**src/rtl/uart_div_pkg.sv**
```systemverilog
`default_nettype none
// ============================================================================
//  Module      : uart_div_pkg
//  Description : Shared encodings for the UART-to-divider framer: receiver
//                and assembler state codes plus the err_cause values.
//  Revision    : 1.0 - initial release
// ============================================================================
package uart_div_pkg;

    // Byte receiver states
    localparam logic [1:0] RX_IDLE  = 2'd0;
    localparam logic [1:0] RX_START = 2'd1;
    localparam logic [1:0] RX_DATA  = 2'd2;
    localparam logic [1:0] RX_STOP  = 2'd3;

    // Frame assembler states: waiting for dividend byte 0/1/2, or divisor
    localparam logic [1:0] AS_W0 = 2'd0;
    localparam logic [1:0] AS_W1 = 2'd1;
    localparam logic [1:0] AS_W2 = 2'd2;
    localparam logic [1:0] AS_WD = 2'd3;

    // err_cause codes
    localparam logic [1:0] ERR_NONE = 2'b00;
    localparam logic [1:0] ERR_STOP = 2'b01;
    localparam logic [1:0] ERR_ZERO = 2'b10;
    localparam logic [1:0] ERR_TMO  = 2'b11;

endpackage
`default_nettype wire

```
**src/rtl/uart_rx_byte.sv**
```systemverilog
`default_nettype none
// ============================================================================
//  Module      : uart_rx_byte
//  Description : 8N1 UART byte receiver with 2-flop input synchronizer.
//                Samples each bit at its centre and reports either a good
//                byte or a stop-bit (framing) error as one-cycle pulses.
//  Ports       : clk        - rising-edge clock
//                reset      - asynchronous active-high reset
//                rx         - serial input, idle high, asynchronous to clk
//                byte_data  - received byte, valid with byte_valid
//                byte_valid - one-cycle pulse, byte received with stop = 1
//                byte_ferr  - one-cycle pulse, stop bit sampled as 0
//  Revision    : 1.0 - initial release
// ============================================================================
module uart_rx_byte #(
    parameter int CLKS_PER_BIT = 434
) (
    input  logic       clk,
    input  logic       reset,
    input  logic       rx,
    output logic [7:0] byte_data,
    output logic       byte_valid,
    output logic       byte_ferr
);
    import uart_div_pkg::*;

    localparam int c_cnt_w = $clog2(CLKS_PER_BIT);
    // The falling edge is acted on one cycle after it shows at the
    // synchronizer output, and the down-counter needs one more cycle to hit
    // zero, hence the -2: the start-bit sample lands at CLKS_PER_BIT/2
    // cycles after the edge reaches the synchronized line.
    localparam logic [c_cnt_w-1:0] c_half_load = c_cnt_w'(CLKS_PER_BIT / 2 - 2);
    localparam logic [c_cnt_w-1:0] c_bit_load  = c_cnt_w'(CLKS_PER_BIT - 1);

    logic               r_sync1;
    logic               r_sync2;
    logic               r_prev;
    logic [1:0]         r_state;
    logic [1:0]         w_next_state;
    logic [c_cnt_w-1:0] r_cnt;
    logic [2:0]         r_bit;
    logic [7:0]         r_shift;
    logic [7:0]         r_byte_data;
    logic               r_byte_valid;
    logic               r_byte_ferr;

    logic w_fall;
    logic w_tick;
    logic w_load_half;
    logic w_shift_en;
    logic w_stop_ok;
    logic w_stop_bad;

    assign w_fall = r_prev & ~r_sync2;
    assign w_tick = (r_cnt == '0);

    // Synchronizer and edge-detect history; all idle high
    always_ff @(posedge clk or posedge reset) begin
        if (reset) begin
            r_sync1 <= 1'b1;
            r_sync2 <= 1'b1;
            r_prev  <= 1'b1;
        end else begin
            r_sync1 <= rx;
            r_sync2 <= r_sync1;
            r_prev  <= r_sync2;
        end
    end

    // State register
    always_ff @(posedge clk or posedge reset) begin
        if (reset) begin
            r_state <= RX_IDLE;
        end else begin
            r_state <= w_next_state;
        end
    end

    // Next-state logic
    always_comb begin
        w_next_state = r_state;
        case (r_state)
            RX_IDLE:  if (w_fall) w_next_state = RX_START;
            // A line back high at mid start bit is a glitch, not a byte
            RX_START: if (w_tick) w_next_state = r_sync2 ? RX_IDLE : RX_DATA;
            RX_DATA:  if (w_tick && (r_bit == 3'd7)) w_next_state = RX_STOP;
            RX_STOP:  if (w_tick) w_next_state = RX_IDLE;
            default:  w_next_state = RX_IDLE;
        endcase
    end

    // Output / control decode
    always_comb begin
        w_load_half = (r_state == RX_IDLE) && w_fall;
        w_shift_en  = (r_state == RX_DATA) && w_tick;
        w_stop_ok   = (r_state == RX_STOP) && w_tick &&  r_sync2;
        w_stop_bad  = (r_state == RX_STOP) && w_tick && !r_sync2;
    end

    // Datapath: bit timer, bit index, shift register, result registers
    always_ff @(posedge clk or posedge reset) begin
        if (reset) begin
            r_cnt        <= '0;
            r_bit        <= '0;
            r_shift      <= '0;
            r_byte_data  <= '0;
            r_byte_valid <= 1'b0;
            r_byte_ferr  <= 1'b0;
        end else begin
            r_byte_valid <= w_stop_ok;
            r_byte_ferr  <= w_stop_bad;

            if (w_load_half) begin
                r_cnt <= c_half_load;
            end else if (r_state != RX_IDLE) begin
                r_cnt <= w_tick ? c_bit_load : (r_cnt - c_cnt_w'(1));
            end

            if (w_load_half) begin
                r_bit <= '0;
            end else if (w_shift_en) begin
                r_bit <= r_bit + 3'd1;
            end

            // LSB arrives first, so shift in from the top
            if (w_shift_en) begin
                r_shift <= {r_sync2, r_shift[7:1]};
            end

            if (w_stop_ok) begin
                r_byte_data <= r_shift;
            end
        end
    end

    assign byte_data  = r_byte_data;
    assign byte_valid = r_byte_valid;
    assign byte_ferr  = r_byte_ferr;

endmodule
`default_nettype wire

```
**src/rtl/uart_div_framer.sv**
```systemverilog
`default_nettype none
// ============================================================================
//  Module      : uart_div_framer
//  Description : Assembles 4-byte UART command frames (24-bit big-endian
//                dividend + 8-bit divisor) and launches the divider with a
//                one-cycle flash strobe. Bad frames are dropped and reported.
//  Ports       : clk       - rising-edge clock
//                reset     - asynchronous active-high reset
//                rx        - UART serial input (8N1), idle high
//                big       - dividend, updated only on a good frame
//                smal      - divisor, updated only on a good frame
//                flash     - one-cycle pulse, good frame presented
//                frame_err - one-cycle pulse, frame dropped
//                err_cause - drop reason, held until the next drop
//  Revision    : 1.0 - initial release
// ============================================================================
module uart_div_framer #(
    parameter int CLKS_PER_BIT = 434,
    parameter int TIMEOUT_BITS = 20
) (
    input  logic        clk,
    input  logic        reset,
    input  logic        rx,
    output logic [23:0] big,
    output logic [7:0]  smal,
    output logic        flash,
    output logic        frame_err,
    output logic [1:0]  err_cause
);
    import uart_div_pkg::*;

    localparam int c_tmo_cycles = TIMEOUT_BITS * CLKS_PER_BIT;
    localparam int c_gap_w      = $clog2(c_tmo_cycles + 1);
    localparam logic [c_gap_w-1:0] c_tmo_limit = c_gap_w'(c_tmo_cycles);

    logic [7:0] w_byte_data;
    logic       w_byte_valid;
    logic       w_byte_ferr;

    uart_rx_byte #(
        .CLKS_PER_BIT (CLKS_PER_BIT)
    ) u_rx (
        .clk        (clk),
        .reset      (reset),
        .rx         (rx),
        .byte_data  (w_byte_data),
        .byte_valid (w_byte_valid),
        .byte_ferr  (w_byte_ferr)
    );

    // Start detection for the gap counter. Any synchronized falling edge
    // restarts the gap: the start edge of every byte is one of them, and
    // edges inside a byte only shorten a gap that is far from expiring.
    logic r_rx_s1;
    logic r_rx_s2;
    logic r_rx_prev;
    logic w_start;

    always_ff @(posedge clk or posedge reset) begin
        if (reset) begin
            r_rx_s1   <= 1'b1;
            r_rx_s2   <= 1'b1;
            r_rx_prev <= 1'b1;
        end else begin
            r_rx_s1   <= rx;
            r_rx_s2   <= r_rx_s1;
            r_rx_prev <= r_rx_s2;
        end
    end

    assign w_start = r_rx_prev & ~r_rx_s2;

    logic [1:0]         r_as_state;
    logic [1:0]         w_as_next;
    logic [c_gap_w-1:0] r_gap;
    logic [23:0]        r_sh_big;
    logic [23:0]        r_big;
    logic [7:0]         r_smal;
    logic               r_flash;
    logic               r_frame_err;
    logic [1:0]         r_err_cause;

    logic       w_timeout;
    logic       w_good;
    logic       w_zero;
    logic       w_tmo_err;
    logic       w_err_any;
    logic [1:0] w_cause;

    assign w_timeout = (r_as_state != AS_W0) && (r_gap == c_tmo_limit);

    // State register
    always_ff @(posedge clk or posedge reset) begin
        if (reset) begin
            r_as_state <= AS_W0;
        end else begin
            r_as_state <= w_as_next;
        end
    end

    // Next-state logic; byte events take priority over the timeout
    always_comb begin
        w_as_next = r_as_state;
        if (w_byte_ferr) begin
            w_as_next = AS_W0;
        end else if (w_byte_valid) begin
            case (r_as_state)
                AS_W0:   w_as_next = AS_W1;
                AS_W1:   w_as_next = AS_W2;
                AS_W2:   w_as_next = AS_WD;
                default: w_as_next = AS_W0;
            endcase
        end else if (w_timeout) begin
            w_as_next = AS_W0;
        end
    end

    // Output decode
    always_comb begin
        w_good    = w_byte_valid && (r_as_state == AS_WD) && (w_byte_data != 8'd0);
        w_zero    = w_byte_valid && (r_as_state == AS_WD) && (w_byte_data == 8'd0);
        w_tmo_err = w_timeout && !w_byte_valid && !w_byte_ferr;
        w_err_any = w_byte_ferr || w_zero || w_tmo_err;
        if (w_byte_ferr) begin
            w_cause = ERR_STOP;
        end else if (w_zero) begin
            w_cause = ERR_ZERO;
        end else begin
            w_cause = ERR_TMO;
        end
    end

    // Datapath: shadow dividend, output registers, gap counter
    always_ff @(posedge clk or posedge reset) begin
        if (reset) begin
            r_gap       <= '0;
            r_sh_big    <= '0;
            r_big       <= '0;
            r_smal      <= '0;
            r_flash     <= 1'b0;
            r_frame_err <= 1'b0;
            r_err_cause <= ERR_NONE;
        end else begin
            r_flash     <= w_good;
            r_frame_err <= w_err_any;
            if (w_err_any) begin
                r_err_cause <= w_cause;
            end

            if (w_byte_valid) begin
                case (r_as_state)
                    AS_W0:   r_sh_big[23:16] <= w_byte_data;
                    AS_W1:   r_sh_big[15:8]  <= w_byte_data;
                    AS_W2:   r_sh_big[7:0]   <= w_byte_data;
                    default: r_sh_big        <= r_sh_big;
                endcase
            end

            if (w_good) begin
                r_big  <= r_sh_big;
                r_smal <= w_byte_data;
            end

            // Held at zero while waiting for a frame; saturates at the limit
            if ((r_as_state == AS_W0) || w_start) begin
                r_gap <= '0;
            end else if (r_gap != c_tmo_limit) begin
                r_gap <= r_gap + c_gap_w'(1);
            end
        end
    end

    assign big       = r_big;
    assign smal      = r_smal;
    assign flash     = r_flash;
    assign frame_err = r_frame_err;
    assign err_cause = r_err_cause;

endmodule
`default_nettype wire

```
**config.mk**
```make
export PLATFORM = asap7
export DESIGN_NAME = uart_div_framer
export DESIGN_NICKNAME = d
export VERILOG_FILES = /design/src/rtl/uart_div_pkg.sv /design/src/rtl/uart_rx_byte.sv /design/src/rtl/uart_div_framer.sv
export SDC_FILE = /design/constraint.sdc
export NUM_CORES = 1
export LEC_CHECK = 0
export ABC_AREA = 1
export ABC_CLOCK_PERIOD_IN_PS = 1020
export BUFFER_PORTS_ARGS = -buffer_cell BUFx2_ASAP7_75t_R
export CORE_AREA = 1 1 16 16.2
export CORNER = WC
export DETAILED_ROUTE_END_ITERATION = 6
export DIE_AREA = 0 0 17 17.2
export PLACE_DENSITY_LB_ADDON = 0.3
export SYNTH_ARGS = -nofsm -noshare
export SYNTH_HDL_FRONTEND = slang
export SYNTH_SLANG_ARGS = --single-unit
```
**constraint.sdc**
```tcl
# times in ps, capacitances in fF
create_clock -name clk -period 1020 [get_ports clk]
set_input_delay 204 -clock clk [delete_from_list [all_inputs] [get_ports clk]]
set_output_delay 204 -clock clk [all_outputs]
set_load 1 [all_outputs]
```
== Word-level counts from Yosys, hierarchy flattened ==
Index checks and enable logic that the tools add are counted.

* Bits in registers: 111
* Latch bits: 0
* Memory bits (writable): 0
* ROM bits: 0
* Input bits: 3
* Output and inout port bits: 36
* Memories kept: 0

* $add $sub $neg: 3
* Multiply operators: 0
* Divide/modulo/power cells: 0
* Order comparisons: 0
* Equality and inequality tests: 13
* Shift operators: 0
* Mux-type cells: 19
* Bitwise operators: 2
* Reductions and logical operators: 33

{| class="wikitable"
|+ Operators by type and width
! cell !! count
|-
| two-way mux 14 bit || 2
|-
| two-way mux 9 bit || 3
|-
| two-way mux 2 bit || 9
|-
| adder 14 x 1 -> 14 bit (second input constant) || 1
|-
| equality test 14 bit (second input constant) || 1
|-
| inequality test 14 bit (second input constant) || 1
|-
| logical AND 1 bit || 12
|-
| nonzero test 2 bit || 5
|-
| logical NOT 9 bit || 1
|-
| subtractor 9 x 1 -> 9 bit (second input constant) || 1
|-
| equality test 2 bit (second input constant) || 4
|-
| logical NOT 8 bit || 1
|-
| inequality test 2 x 1 -> 1 bit (second input constant) || 4
|-
| case mux 2 bit (4 select lines) || 1
|-
| nonzero test 8 bit || 1
|-
| two-way mux 3 bit || 2
|-
| case mux 2 bit (3 select lines) || 1
|-
| AND reduction 2 bit || 3
|-
| equality test 2 x 1 -> 1 bit (second input constant) || 2
|-
| logical NOT 2 bit || 2
|-
| AND reduction 4 bit || 1
|-
| adder 3 x 1 -> 3 bit (second input constant) || 1
|-
| equality test 3 bit (second input constant) || 1
|-
| logical NOT 1 bit || 3
|-
| 5 further kinds || 7
|}

== Longest topological paths before layout ==
Gate-level depths: netlist of run 1.

* Depth after elaboration: 5
* Mapped depth: 8

== Hierarchy ==
A second synthesis of run 1 with hierarchy kept.

* Cells, all modules: 567
* Area total of the unflattened synthesis: 83.864 um^2

{| class="wikitable"
|+ By module, submodules not included
! module !! times used !! cells an instance !! area an instance (um^2) !! seq. area each (um^2)
|-
| uart_div_framer || 1 || 398 || 57.591 || 29.947
|-
| uart_rx_byte || 1 || 169 || 26.273 || 13.268
|}

== Worst setup path after synthesis of run 1 ==
OpenSTA, ideal clock, no wires.

* Kind: register to register
* Start point: register u_rx.r_cnt[0]
* End point: register u_rx.r_byte_data[7] (netlist: u_rx.byte_data[7])
* Setup time: 39.4 ps
* Data arrival time: 354.9 ps
* Slack: 625.7 ps
* Cell stages (with the launch flop): 9
* Path buffers: 1
* Clock period less this slack: 394.3 ps
* Cell sequence: DFFASRHQNx1 > NAND2x2 > NOR2x2 > NAND2x2 > NOR2x2 > BUFx12f > NAND2x2 > OAI21x1 > OAI21x1

* Longest elaborated chain between the ends: 3

{| class="wikitable"
|+ Ends and longest elaborated chain
! what !! RTL line !! RTL
|-
| from (decl) || uart_rx_byte.sv:40 || <nowiki>logic [c_cnt_w-1:0] r_cnt;</nowiki>
|-
| from (signal assigned) || uart_rx_byte.sv:114 || <nowiki>r_cnt <= c_half_load;</nowiki>
|-
| from (signal assigned) || uart_rx_byte.sv:116 || <nowiki>r_cnt <= w_tick ? c_bit_load : (r_cnt - c_cnt_w'(1));</nowiki>
|-
| logical NOT 9 bit || uart_rx_byte.sv:55 || <nowiki>assign w_tick = (r_cnt == '0);</nowiki>
|-
| logical AND 1 bit (2 in series) || uart_rx_byte.sv:96 || <nowiki>w_stop_ok = (r_state == RX_STOP) && w_tick && r_sync2;</nowiki>
|-
| to (signal assigned) || uart_rx_byte.sv:131 || <nowiki>r_byte_data <= r_shift;</nowiki>
|-
| to (decl) || uart_rx_byte.sv:43 || <nowiki>logic [7:0] r_byte_data;</nowiki>
|}

No other way between the ends.
A chain may end at the register's enable or synchronous reset.

== Worst setup path after layout of run 1 ==
* Start point: register u_rx.r_byte_valid (netlist: u_rx.byte_valid)
* End point: register r_big[10] (netlist: big[10])

* Longest elaborated chain between the ends: 2

{| class="wikitable"
|+ Ends and longest elaborated chain
! what !! RTL line !! RTL
|-
| from (decl) || uart_rx_byte.sv:44 || <nowiki>logic r_byte_valid;</nowiki>
|-
| from (signal assigned) || uart_rx_byte.sv:110 || <nowiki>r_byte_valid <= w_stop_ok;</nowiki>
|-
| logical AND 1 bit (2 in series) || uart_div_framer.sv:120 || <nowiki>w_good = w_byte_valid && (r_as_state == AS_WD) && (w_byte_data != 8'd0);</nowiki>
|-
| to (signal assigned) || uart_div_framer.sv:160 || <nowiki>r_big <= r_sh_big;</nowiki>
|-
| to (decl) || uart_div_framer.sv:77 || <nowiki>logic [23:0] r_big;</nowiki>
|}

No other way between the ends.

==> impl_metrics.env, run 1 <==
export IMPL_die_y_um=17.2
export IMPL_firstDrtPassIters=2
export IMPL_grt_pass1_vias=4337
export IMPL_slew_headroom=0.223
export IMPL_core_um2=226
export IMPL_busiest_layer="M2"
export IMPL_grt_use_m3=0.107
export IMPL_worstMarginPinSlew_ps=249
export IMPL_synthSimpleGateAreaFrac=0.192
export IMPL_dieArea_um2=292
export IMPL_critPathMaxFanout=49
export IMPL_routed_wl_um=1240
export IMPL_drt_iter0_markers=132
export IMPL_critPathCaptureType="flop"
export IMPL_synthXorXnorAreaFrac=0.0103
export IMPL_min_path_cells=1
export IMPL_hold_path_end="u_rx.r_sync2"
export IMPL_arrival_ps=648
export IMPL_routabilityCongestion=0.536
export IMPL_synth_avg_cell_area_um2=0.149
export IMPL_grt_pass1_wl_um=2100
export IMPL_io_pins=39
export IMPL_synth_compound_area_frac=0.176
export IMPL_pre_cts_ws_ps=454
export IMPL_synth_seq_cells=111
export IMPL_max_freq_mhz=1750
export IMPL_numClockSinks=111
export IMPL_reg2regPathDepth=6
export IMPL_fp_dieW_um=17
export IMPL_wl_m4_um=68
export IMPL_final_nets=667
export IMPL_grt_util_m4=0.0147
export IMPL_synth_warnings=1
export IMPL_setup_tns_final_ps=0
export IMPL_diodes=0
export IMPL_crit_type="flop to flop"
export IMPL_r2r_end="big[10]"
export IMPL_reg2reg_slack_ps=449
export IMPL_m2_usage=0.131
export IMPL_path_clk_slew_ps=51
export IMPL_hpwlAfterDp_um=904
export IMPL_status="finished, final reports clean"
export IMPL_synth_comb_area_leader="simple AND/OR/NAND/NOR gates"
export IMPL_ys_seq_area_frac=0.542
export IMPL_yosys_area_top_type="DFFASRHQNx1"
export IMPL_start_kind="flop"
export IMPL_finalClockSkew_ps=8.99
export IMPL_ctsHoldBuffers=0
export IMPL_fp_row_count=56
export IMPL_cts_inserted_buffers=9
export IMPL_yosysUniqueCellTypes=33
export IMPL_grt_usage=0.0544
export IMPL_syn_area_um2=77.6
export IMPL_crit_family="compound AO/OA/AOI/OAI gates"
export IMPL_cap_violations=0
export IMPL_synth_fa_ha_area_frac=0
export IMPL_wirelength_m2_um=514
export IMPL_grt_overflow=0
export IMPL_required_ps=1097
export IMPL_critPathBufInv=2
export IMPL_cts_setup_buffers=0
export IMPL_synth_area_top_cells="DFFASRHQNx1 (54%), NOR2x1 (6.8%), AO21x1 (6.6%)"
export IMPL_irDropWorstVdd_mv=0.590
export IMPL_grt_start_max_net_pins=68
export IMPL_fin_hold_ws_ps=61.1
export IMPL_h_tree_depth=3
export IMPL_cts_root_buf="BUFx4"
export IMPL_area_growth_pct=15.5
export IMPL_rsz0062_at_grt="no"
export IMPL_cts_buffer_depth=2
export IMPL_clock_latency_ps=102
export IMPL_min_path_type="flop to flop"
export IMPL_drc=0
export IMPL_hp_start="u_rx.r_sync1"
export IMPL_drive_gt1_frac=0.161
export IMPL_fillers=1087
export IMPL_cts_tree="built"
export IMPL_cts_resized=0
export IMPL_setup_ws_ps=449
export IMPL_wl_m3_um=634
export IMPL_r2r_start="u_rx.byte_valid"
export IMPL_slowest_stage="BUFx3"
export IMPL_critPathMaxStageDelay_ps=142
export IMPL_timing_final_hold_violations=0
export IMPL_finalCriticalPeriod_ps=571
export IMPL_period_share=0.560
export IMPL_crit_chain="NOR2x2, AND2x2, INVx1, AOI21x1, BUFx3, OA21x2"
export IMPL_antenna_left=0
export IMPL_leakage_nw=884
export IMPL_vias=4667
export IMPL_port_buffers=38
export IMPL_synth_top_area_share=0.542
export IMPL_setup_violations=0
export IMPL_start_util=0.343
export IMPL_slew_violations=0
export IMPL_viasPerCell=5.98
export IMPL_power_density_nw_per_um2=2010
export IMPL_synthCells=520
export IMPL_drt_wirelength_per_cell_um=1.59
-- kinds of logic (layout without fill, tap and decap cells) --
| group | Yosys count | in the layout |
|---|---|---|
| buffers and inverters | 113 | 152 |
| AO/OA/AOI/OAI | 133 | 133 |
| XOR/XNOR | 5 | 5 |
| other | 1 | 111 |
| flip-flops | 111 | 111 |
| AND/OR/NAND/NOR | 157 | 157 |
-- final cells by class --
cell class                      count  area (um^2)  share of cell area
Tap cell                          112         3.27              0.0364
Multi-Input combinational cell    295         29.4               0.328
Tie cell                          111         4.86              0.0541
Clock inverter                      7         1.88              0.0210
Inverter                           96         4.32              0.0481
Sequential cell                   111         42.1               0.469
Timing Repair Buffer               40         2.95              0.0328
Clock buffer                        9        0.919              0.0102
-- cells in the final DEF, fill, tap and decap left out, types with 2 or more instances in the layout --
cell	instances
NAND2x1	42
NOR3x1	2
XOR2x2	4
BUFx3	2
AO21x1	59
AOI21x1	10
OA21x2	21
OAI21x1	38
NAND2x2	4
INVx1	92
INVx4	2
BUFx4	9
NOR2x1	60
AND2x2	9
CKINVDCx5p33	4
OR4x1	2
OR3x1	6
NOR2x2	5
DFFASRHQNx1	111
INVx2	2
BUFx2	38
TIEHIx1	111
AND4x1	4
NAND3x1	5
AND3x1	16
-- worst reg2reg max path, delay by kind of cell, from the launching register on --
family / cells / stage delay (ps)
AO/OA/AOI/OAI: 2 / 189
buffers and inverters: 2 / 158
flip-flops: 1 / 140
AND/OR/NAND/NOR: 2 / 62
-- metal layers --
metal | part of all wire | up-vias
M5 | 0.020 | 0
M7 | 0 | -
M3 | 0.51 | 143
M4 | 0.055 | 29
M6 | 0 | 0
M2 | 0.41 | 2689
M1 | - | 1806
-- worst max path at each step --
stage                         start  cells after the start          end  slack [ps]
global route        u_rx.byte_valid                      6      big[10]         427
CTS                 u_rx.byte_valid                      6      big[10]         451
finish              u_rx.byte_valid                      6      big[10]         449
floorplan                     reset                      1  u_rx.r_prev         135
detailed placement  u_rx.byte_valid                      6      big[10]         454
global placement    u_rx.byte_valid                      6      big[10]         463
-- Yosys cell counts --
cell           n
AND2x2         9
AND2x4         1
AND3x1        16
AND4x1         4
AO21x1        59
AO31x2         1
AO32x1         1
AOI211x1       1
AOI21x1       10
BUFx12f        1
BUFx2          5
BUFx3          7
BUFx6f         4
DFFASRHQNx1  111
INVx1         93
INVx2          2
INVx4          1
NAND2x1       42
NAND2x2        4
NAND3x1        5
NOR2x1        60
NOR2x2         5
NOR3x1         2
OA211x2        1
OA21x2        21
OAI21x1       38
OAI22x1        1
OR2x2          1
OR3x1          6
OR4x1          2
TIEHIx1        1
XNOR2x2        1
XOR2x2         4
-- power breakdown --
part           switching (mW)  internal (mW)  total, mW
clock network          0.0379         0.0173     0.0552
logic                  0.0267         0.0182     0.0456
registers             0.00923         0.0698     0.0792
-- metrics by stage --
step	instances	area, um^2	utilization	power (mW)
after floorplan	630	82.4	-	0.122
after global placement	765	86.9	0.384	0.126
after detailed placement	765	86.9	0.384	0.127
after CTS	781	89.7	0.396	0.182
after global routing	781	89.7	0.396	0.188
final	781	89.7	0.396	0.180
-- registers in the layout (all words and copies together), names as in the netlist --
signal,cells
u_rx.r_bit,3
u_rx.r_sync2,1
frame_err,1
u_rx.byte_ferr,1
flash,1
big,24
r_sh_big,24
r_gap,14
u_rx.r_state,2
u_rx.r_sync1,1
r_as_state,2
u_rx.byte_valid,1
u_rx.byte_data,8
u_rx.r_prev,1
smal,8
u_rx.r_shift,8
err_cause,2
u_rx.r_cnt,9
Power figures use the tool's default switching activity.
==> run 2: changes to the inputs <==
--- a/config.mk
+++ b/config.mk
@@ -6,7 +6,7 @@
 export NUM_CORES = 1
 export LEC_CHECK = 0
 export ABC_AREA = 1
-export ABC_CLOCK_PERIOD_IN_PS = 1020
+export ABC_CLOCK_PERIOD_IN_PS = 592
 export BUFFER_PORTS_ARGS = -buffer_cell BUFx2_ASAP7_75t_R
 export CORE_AREA = 1 1 16 16.2
 export CORNER = WC
==> constraint.sdc (replaced) <==
# times in ps, capacitances in fF
create_clock -name clk -period 592 [get_ports clk]
set_input_delay 118.4 -clock clk [delete_from_list [all_inputs] [get_ports clk]]
set_output_delay 118.4 -clock clk [all_outputs]
set_load 1 [all_outputs]
==> impl_metrics.env, run 2 (same netlist as run 1, synthesis figures left out) <==
export IMPL_status="finished, final reports clean"
export IMPL_hp_start="rx"
export IMPL_reg2regPathDepth=7
export IMPL_routabilityCongestion=0.540
export IMPL_arrival_ps=557
export IMPL_min_path_cells=1
export IMPL_mostFrequentLayoutCells="DFFASRHQNx1 (111), TIEHIx1 (111), INVx1 (92)"
export IMPL_timing_final_hold_violations=0
export IMPL_pre_cts_ws_ps=135
export IMPL_irDropWorstVdd_mv=1.57
export IMPL_start_kind="flop"
export IMPL_min_path_type="input port to flop"
export IMPL_drive_gt1_frac=0.166
export IMPL_cap_violations=0
export IMPL_viasPerCell=5.84
export IMPL_wirelength_m2_um=507
export IMPL_finalClockSkew_ps=8.10
export IMPL_routed_wl_um=1260
export IMPL_final_nets=671
export IMPL_vias=4584
export IMPL_critPathLaunch="u_rx.byte_valid"
export IMPL_crit_type="flop to flop"
export IMPL_grt_usage=0.0541
export IMPL_setup_violations=0
export IMPL_dieArea_um2=292
export IMPL_drt_wirelength_per_cell_um=1.60
export IMPL_dp_cells=769
export IMPL_hpwlAfterDp_um=918
export IMPL_fin_cells=785
export IMPL_io_pins=39
export IMPL_numClockSinks=111
export IMPL_power_density_nw_per_um2=3420
export IMPL_cts_resized=0
export IMPL_leakage_nw=894
export IMPL_clock_latency_ps=100
export IMPL_critPathCaptureType="flop"
export IMPL_grt_pass1_wl_um=2090
export IMPL_port_buffers=38
export IMPL_grt_pass1_vias=4369
export IMPL_antenna_left=0
export IMPL_drc=0
export IMPL_cts_root_buf="BUFx4"
export IMPL_cts_inserted_buffers=9
export IMPL_path_clk_slew_ps=52
export IMPL_fp_dieW_um=17
export IMPL_firstDrtPassIters=2
export IMPL_rsz0062_at_grt="no"
export IMPL_critPathMaxFanout=16
export IMPL_grt_overflow=0
export IMPL_h_tree_depth=3
export IMPL_die_y_um=17.2
export IMPL_cts_setup_buffers=0
export IMPL_r2r_start="u_rx.byte_valid"
export IMPL_worstMarginPinSlew_ps=248
export IMPL_grt_start_max_net_pins=60
export IMPL_drt_iter0_markers=162
export IMPL_wl_m3_um=647
export IMPL_max_freq_mhz=2170
export IMPL_slew_violations=0
export IMPL_setup_tns_final_ps=0
export IMPL_area_growth_pct=15.1
export IMPL_period_share=0.779
export IMPL_cts_buffer_depth=2
export IMPL_start_util=0.343
export IMPL_cts_tree="built"
export IMPL_required_ps=688
export IMPL_slew_headroom=0.225
export IMPL_ctsHoldBuffers=0
export IMPL_finalPower_uw=306
export IMPL_finalCriticalPeriod_ps=461
export IMPL_wl_m4_um=83
export IMPL_fp_row_count=56
export IMPL_setup_ws_ps=131
export IMPL_diodes=0
export IMPL_core_um2=226
## run 2: layout make-up
cell class / instances / area (um^2)
clock buffers: 10 / 0.991
inverters: 96 / 4.32
fillers: 1112 / 137
multi-input cells: 295 / 29.4
flip-flops and latches: 111 / 42.1
tie cells: 111 / 4.86
repair buffers: 44 / 3.38
well taps: 112 / 3.27
clock inverters: 6 / 1.08
## run 2: path summary, 6_finish.rpt
path                            endpoint  slack [ps]
max                              big[18]         131
min                         u_rx.r_sync1          11
max reg2reg                      big[18]         131
min reg2reg                 u_rx.r_sync2          67
max in group asynchronous  u_rx.r_bit[2]         355
min in group asynchronous  u_rx.r_cnt[1]          60
## run 2: power breakdown
group / internal (mW) / switching (mW) / leakage (nW)
Clock: 0.0290 / 0.0623 / 26.9
Sequential: 0.120 / 0.0155 / 208
Combinational: 0.0316 / 0.0464 / 659
## run 2: routing by layer
metal | vias up | track usage | share of wire
M7 | - | 0 | 0
M6 | 0 | 0 | 0
M5 | 0 | 0.0126 | 0.016
M4 | 28 | 0.0139 | 0.066
M3 | 148 | 0.110 | 0.51
M2 | 2594 | 0.128 | 0.40
M1 | 1814 | - | -
## run 2: worst max-delay path, cell delays in order, from the launching register on
cell and delay, ps:
DFFASRHQNx1 141, NOR2x2 26, AND2x2 36, INVx1 15
AOI21x1 71, BUFx2 97, NOR2x1 32, AO21x1 37
## run 2: through the flow
stage	hold WS [ps]	utilization	instance area [um^2]
2_1_floorplan	67.2	-	82.4
3_3_place_gp	69.2	0.386	87.3
3_5_place_dp	68.9	0.386	87.3
4_1_cts	8.30	0.395	89.4
5_1_grt	3.82	0.395	89.4
6_report	11.3	0.395	89.4
==> run 3: changes to the inputs <==
--- a/config.mk
+++ b/config.mk
@@ -5,13 +5,13 @@
 export SDC_FILE = /design/constraint.sdc
 export NUM_CORES = 1
 export LEC_CHECK = 0
-export ABC_AREA = 1
-export ABC_CLOCK_PERIOD_IN_PS = 592
+export ABC_AREA = 0
+export ABC_CLOCK_PERIOD_IN_PS = 450
 export BUFFER_PORTS_ARGS = -buffer_cell BUFx2_ASAP7_75t_R
-export CORE_AREA = 1 1 16 16.2
+export CORE_AREA = 1 1 15.6 15.8
 export CORNER = WC
 export DETAILED_ROUTE_END_ITERATION = 6
-export DIE_AREA = 0 0 17 17.2
+export DIE_AREA = 0 0 16.6 16.8
 export PLACE_DENSITY_LB_ADDON = 0.3
 export SYNTH_ARGS = -nofsm -noshare
 export SYNTH_HDL_FRONTEND = slang
==> constraint.sdc (replaced) <==
# times in ps, capacitances in fF
create_clock -name clk -period 450 [get_ports clk]
set_input_delay 90 -clock clk [delete_from_list [all_inputs] [get_ports clk]]
set_output_delay 90 -clock clk [all_outputs]
set_load 1 [all_outputs]
==> impl_metrics.env, run 3 <==
export IMPL_drt_iter0_markers=81
export IMPL_cts_tree="built"
export IMPL_dieArea_um2=279
export IMPL_path_clk_slew_ps=46
export IMPL_h_tree_depth=3
export IMPL_worstMarginPinSlew_ps=177
export IMPL_start_kind="flop"
export IMPL_synth_warnings=1
export IMPL_clock_latency_ps=98
export IMPL_cap_violations=0
export IMPL_grt_pass1_vias=4144
export IMPL_fp_row_count=54
export IMPL_cts_buffer_depth=2
export IMPL_fin_hold_ws_ps=10.7
export IMPL_port_buffers=38
export IMPL_synth_common_cells="DFFASRHQNx1 (111), INVx1 (66), NAND2x1 (58), OA21x2 (54), AOI21x1 (24)"
export IMPL_vias=4451
export IMPL_drc=0
export IMPL_yosys_area_top_type="DFFASRHQNx1"
export IMPL_synth_area_top_cells="DFFASRHQNx1 (57%), OA21x2 (7.5%), NAND2x1 (6.9%)"
export IMPL_rsz0062_at_grt="no"
export IMPL_setup_tns_final_ps=0
export IMPL_synth_most_common_cell="DFFASRHQNx1"
export IMPL_diodes=0
export IMPL_synth_top_flop_cell="DFFASRHQNx1"
export IMPL_grt_usage=0.0536
export IMPL_slew_violations=0
export IMPL_crit_type="flop to flop"
export IMPL_routabilityCongestion=0.534
export IMPL_power_density_nw_per_um2=3290
export IMPL_synthCells=466
export IMPL_die_y_um=16.8
export IMPL_io_pins=39
export IMPL_period_share=0.926
export IMPL_critPathCaptureType="flop"
export IMPL_final_nets=632
export IMPL_area_growth_pct=17.6
export IMPL_ys_seq_area_frac=0.572
export IMPL_yosysUniqueCellTypes=31
export IMPL_synth_top_area_share=0.572
export IMPL_grt_start_max_net_pins=46
export IMPL_fp_dieW_um=16.6
export IMPL_synth_avg_cell_area_um2=0.158
export IMPL_slew_headroom=0.446
export IMPL_drive_gt1_frac=0.281
export IMPL_synth_async_sr_flop_share=1.00
export IMPL_start_util=0.347
export IMPL_core_um2=212
export IMPL_cts_inserted_buffers=9
export IMPL_drt_wirelength_per_cell_um=1.60
export IMPL_viasPerCell=6.00
export IMPL_leakage_nw=942
export IMPL_irDropWorstVdd_mv=1.03
export IMPL_timing_final_hold_violations=0
export IMPL_cts_root_buf="BUFx4"
export IMPL_finalClockSkew_ps=7.45
export IMPL_critPathMaxFanout=14
export IMPL_cts_resized=0
export IMPL_synth_seq_cells=111
export IMPL_antenna_left=0
export IMPL_numClockSinks=111
export IMPL_routed_wl_um=1190
export IMPL_grt_overflow=0
export IMPL_arrival_ps=486
export IMPL_finalCriticalPeriod_ps=417
export IMPL_setup_violations=0
export IMPL_firstDrtPassIters=3
export IMPL_hpwlAfterDp_um=867
export IMPL_syn_area_um2=73.5
export IMPL_max_freq_mhz=2400
export IMPL_min_path_type="input port to flop"
export IMPL_required_ps=519
export IMPL_mostFrequentLayoutCells="DFFASRHQNx1 (111), TIEHIx1 (111), INVx1 (65)"
export IMPL_status="finished, final reports clean"
export IMPL_grt_pass1_wl_um=1970
-- run 3: cell families after synthesis --
logic type | Yosys count | share of synthesized area
AO/OA/AOI/OAI | 97 | 0.146
buffers and inverters | 90 | 0.0654
other | 1 | 0.000595
AND/OR/NAND/NOR | 161 | 0.203
XOR/XNOR | 6 | 0.0131
flip-flops | 111 | 0.572
-- run 3: final cells by class --
type,count,area [um^2]
fillers,1028,125
repair buffers,65,4.96
clock inverters,3,0.277
well taps,108,3.15
flip-flops and latches,111,42.1
multi-input cells,264,26.6
clock buffers,13,1.57
inverters,67,3.00
tie cells,111,4.86
-- run 3: report_power, final --
part / switching [mW] / internal (mW) / leakage (nW)
sequential: 0.00264 / 0.133 / 208
combinational: 0.0160 / 0.00642 / 702
clock: 0.0730 / 0.0535 / 32.2
-- run 3: final timing paths --
kind / from / end / slack [ps] / cells after the start
setup / recovery: u_rx.r_cnt[1] / u_rx.r_shift[2] / 33 / 4
hold / removal: rx / u_rx.r_sync1 / 11 / 2
setup reg to reg: u_rx.r_cnt[1] / u_rx.r_shift[2] / 33 / 4
hold reg to reg: u_rx.r_sync1 / u_rx.r_sync2 / 67 / 1
max in group asynchronous: reset / r_sh_big[22] / 287 / 3
min in group asynchronous: reset / u_rx.r_cnt[4] / 11 / 2
-- run 3: worst max-delay path, stage by stage, from the launching register on --
cell and delay, ps:
DFFASRHQNx1 106, AND4x1 94, AND4x1 81, BUFx3 61, OA21x2 43
-- run 3: layer usage --
metal  track usage  wire (um)  vias to the layer above
M1               -          -                     1731
M2           0.122        477                     2534
M3           0.110        611                      158
M4          0.0125         69                       28
M5          0.0175         29                        0
M6               0          0                        0
M7               0          0                        -
-- run 3: repair_timing --
action                                 in CTS  in global routing
setup endpoints to repair                   0                  0
endpoints found under the hold margin       1                  0
hold buffers                                1                  0
setup buffers                               0                  0
-- run 3: metrics by stage --
stage               setup WS, ps  std cells  instance area, um^2  power [mW]  utilization
finish                      33.3        742                 86.5       0.285        0.408
global route                13.7        742                 86.5       0.295        0.408
CTS                         34.3        742                 86.5       0.287        0.408
detailed placement          42.4        725                 84.6       0.163        0.399
global placement            50.6        725                 84.6       0.162        0.399
floorplan                   18.2        576                 78.4       0.158            -
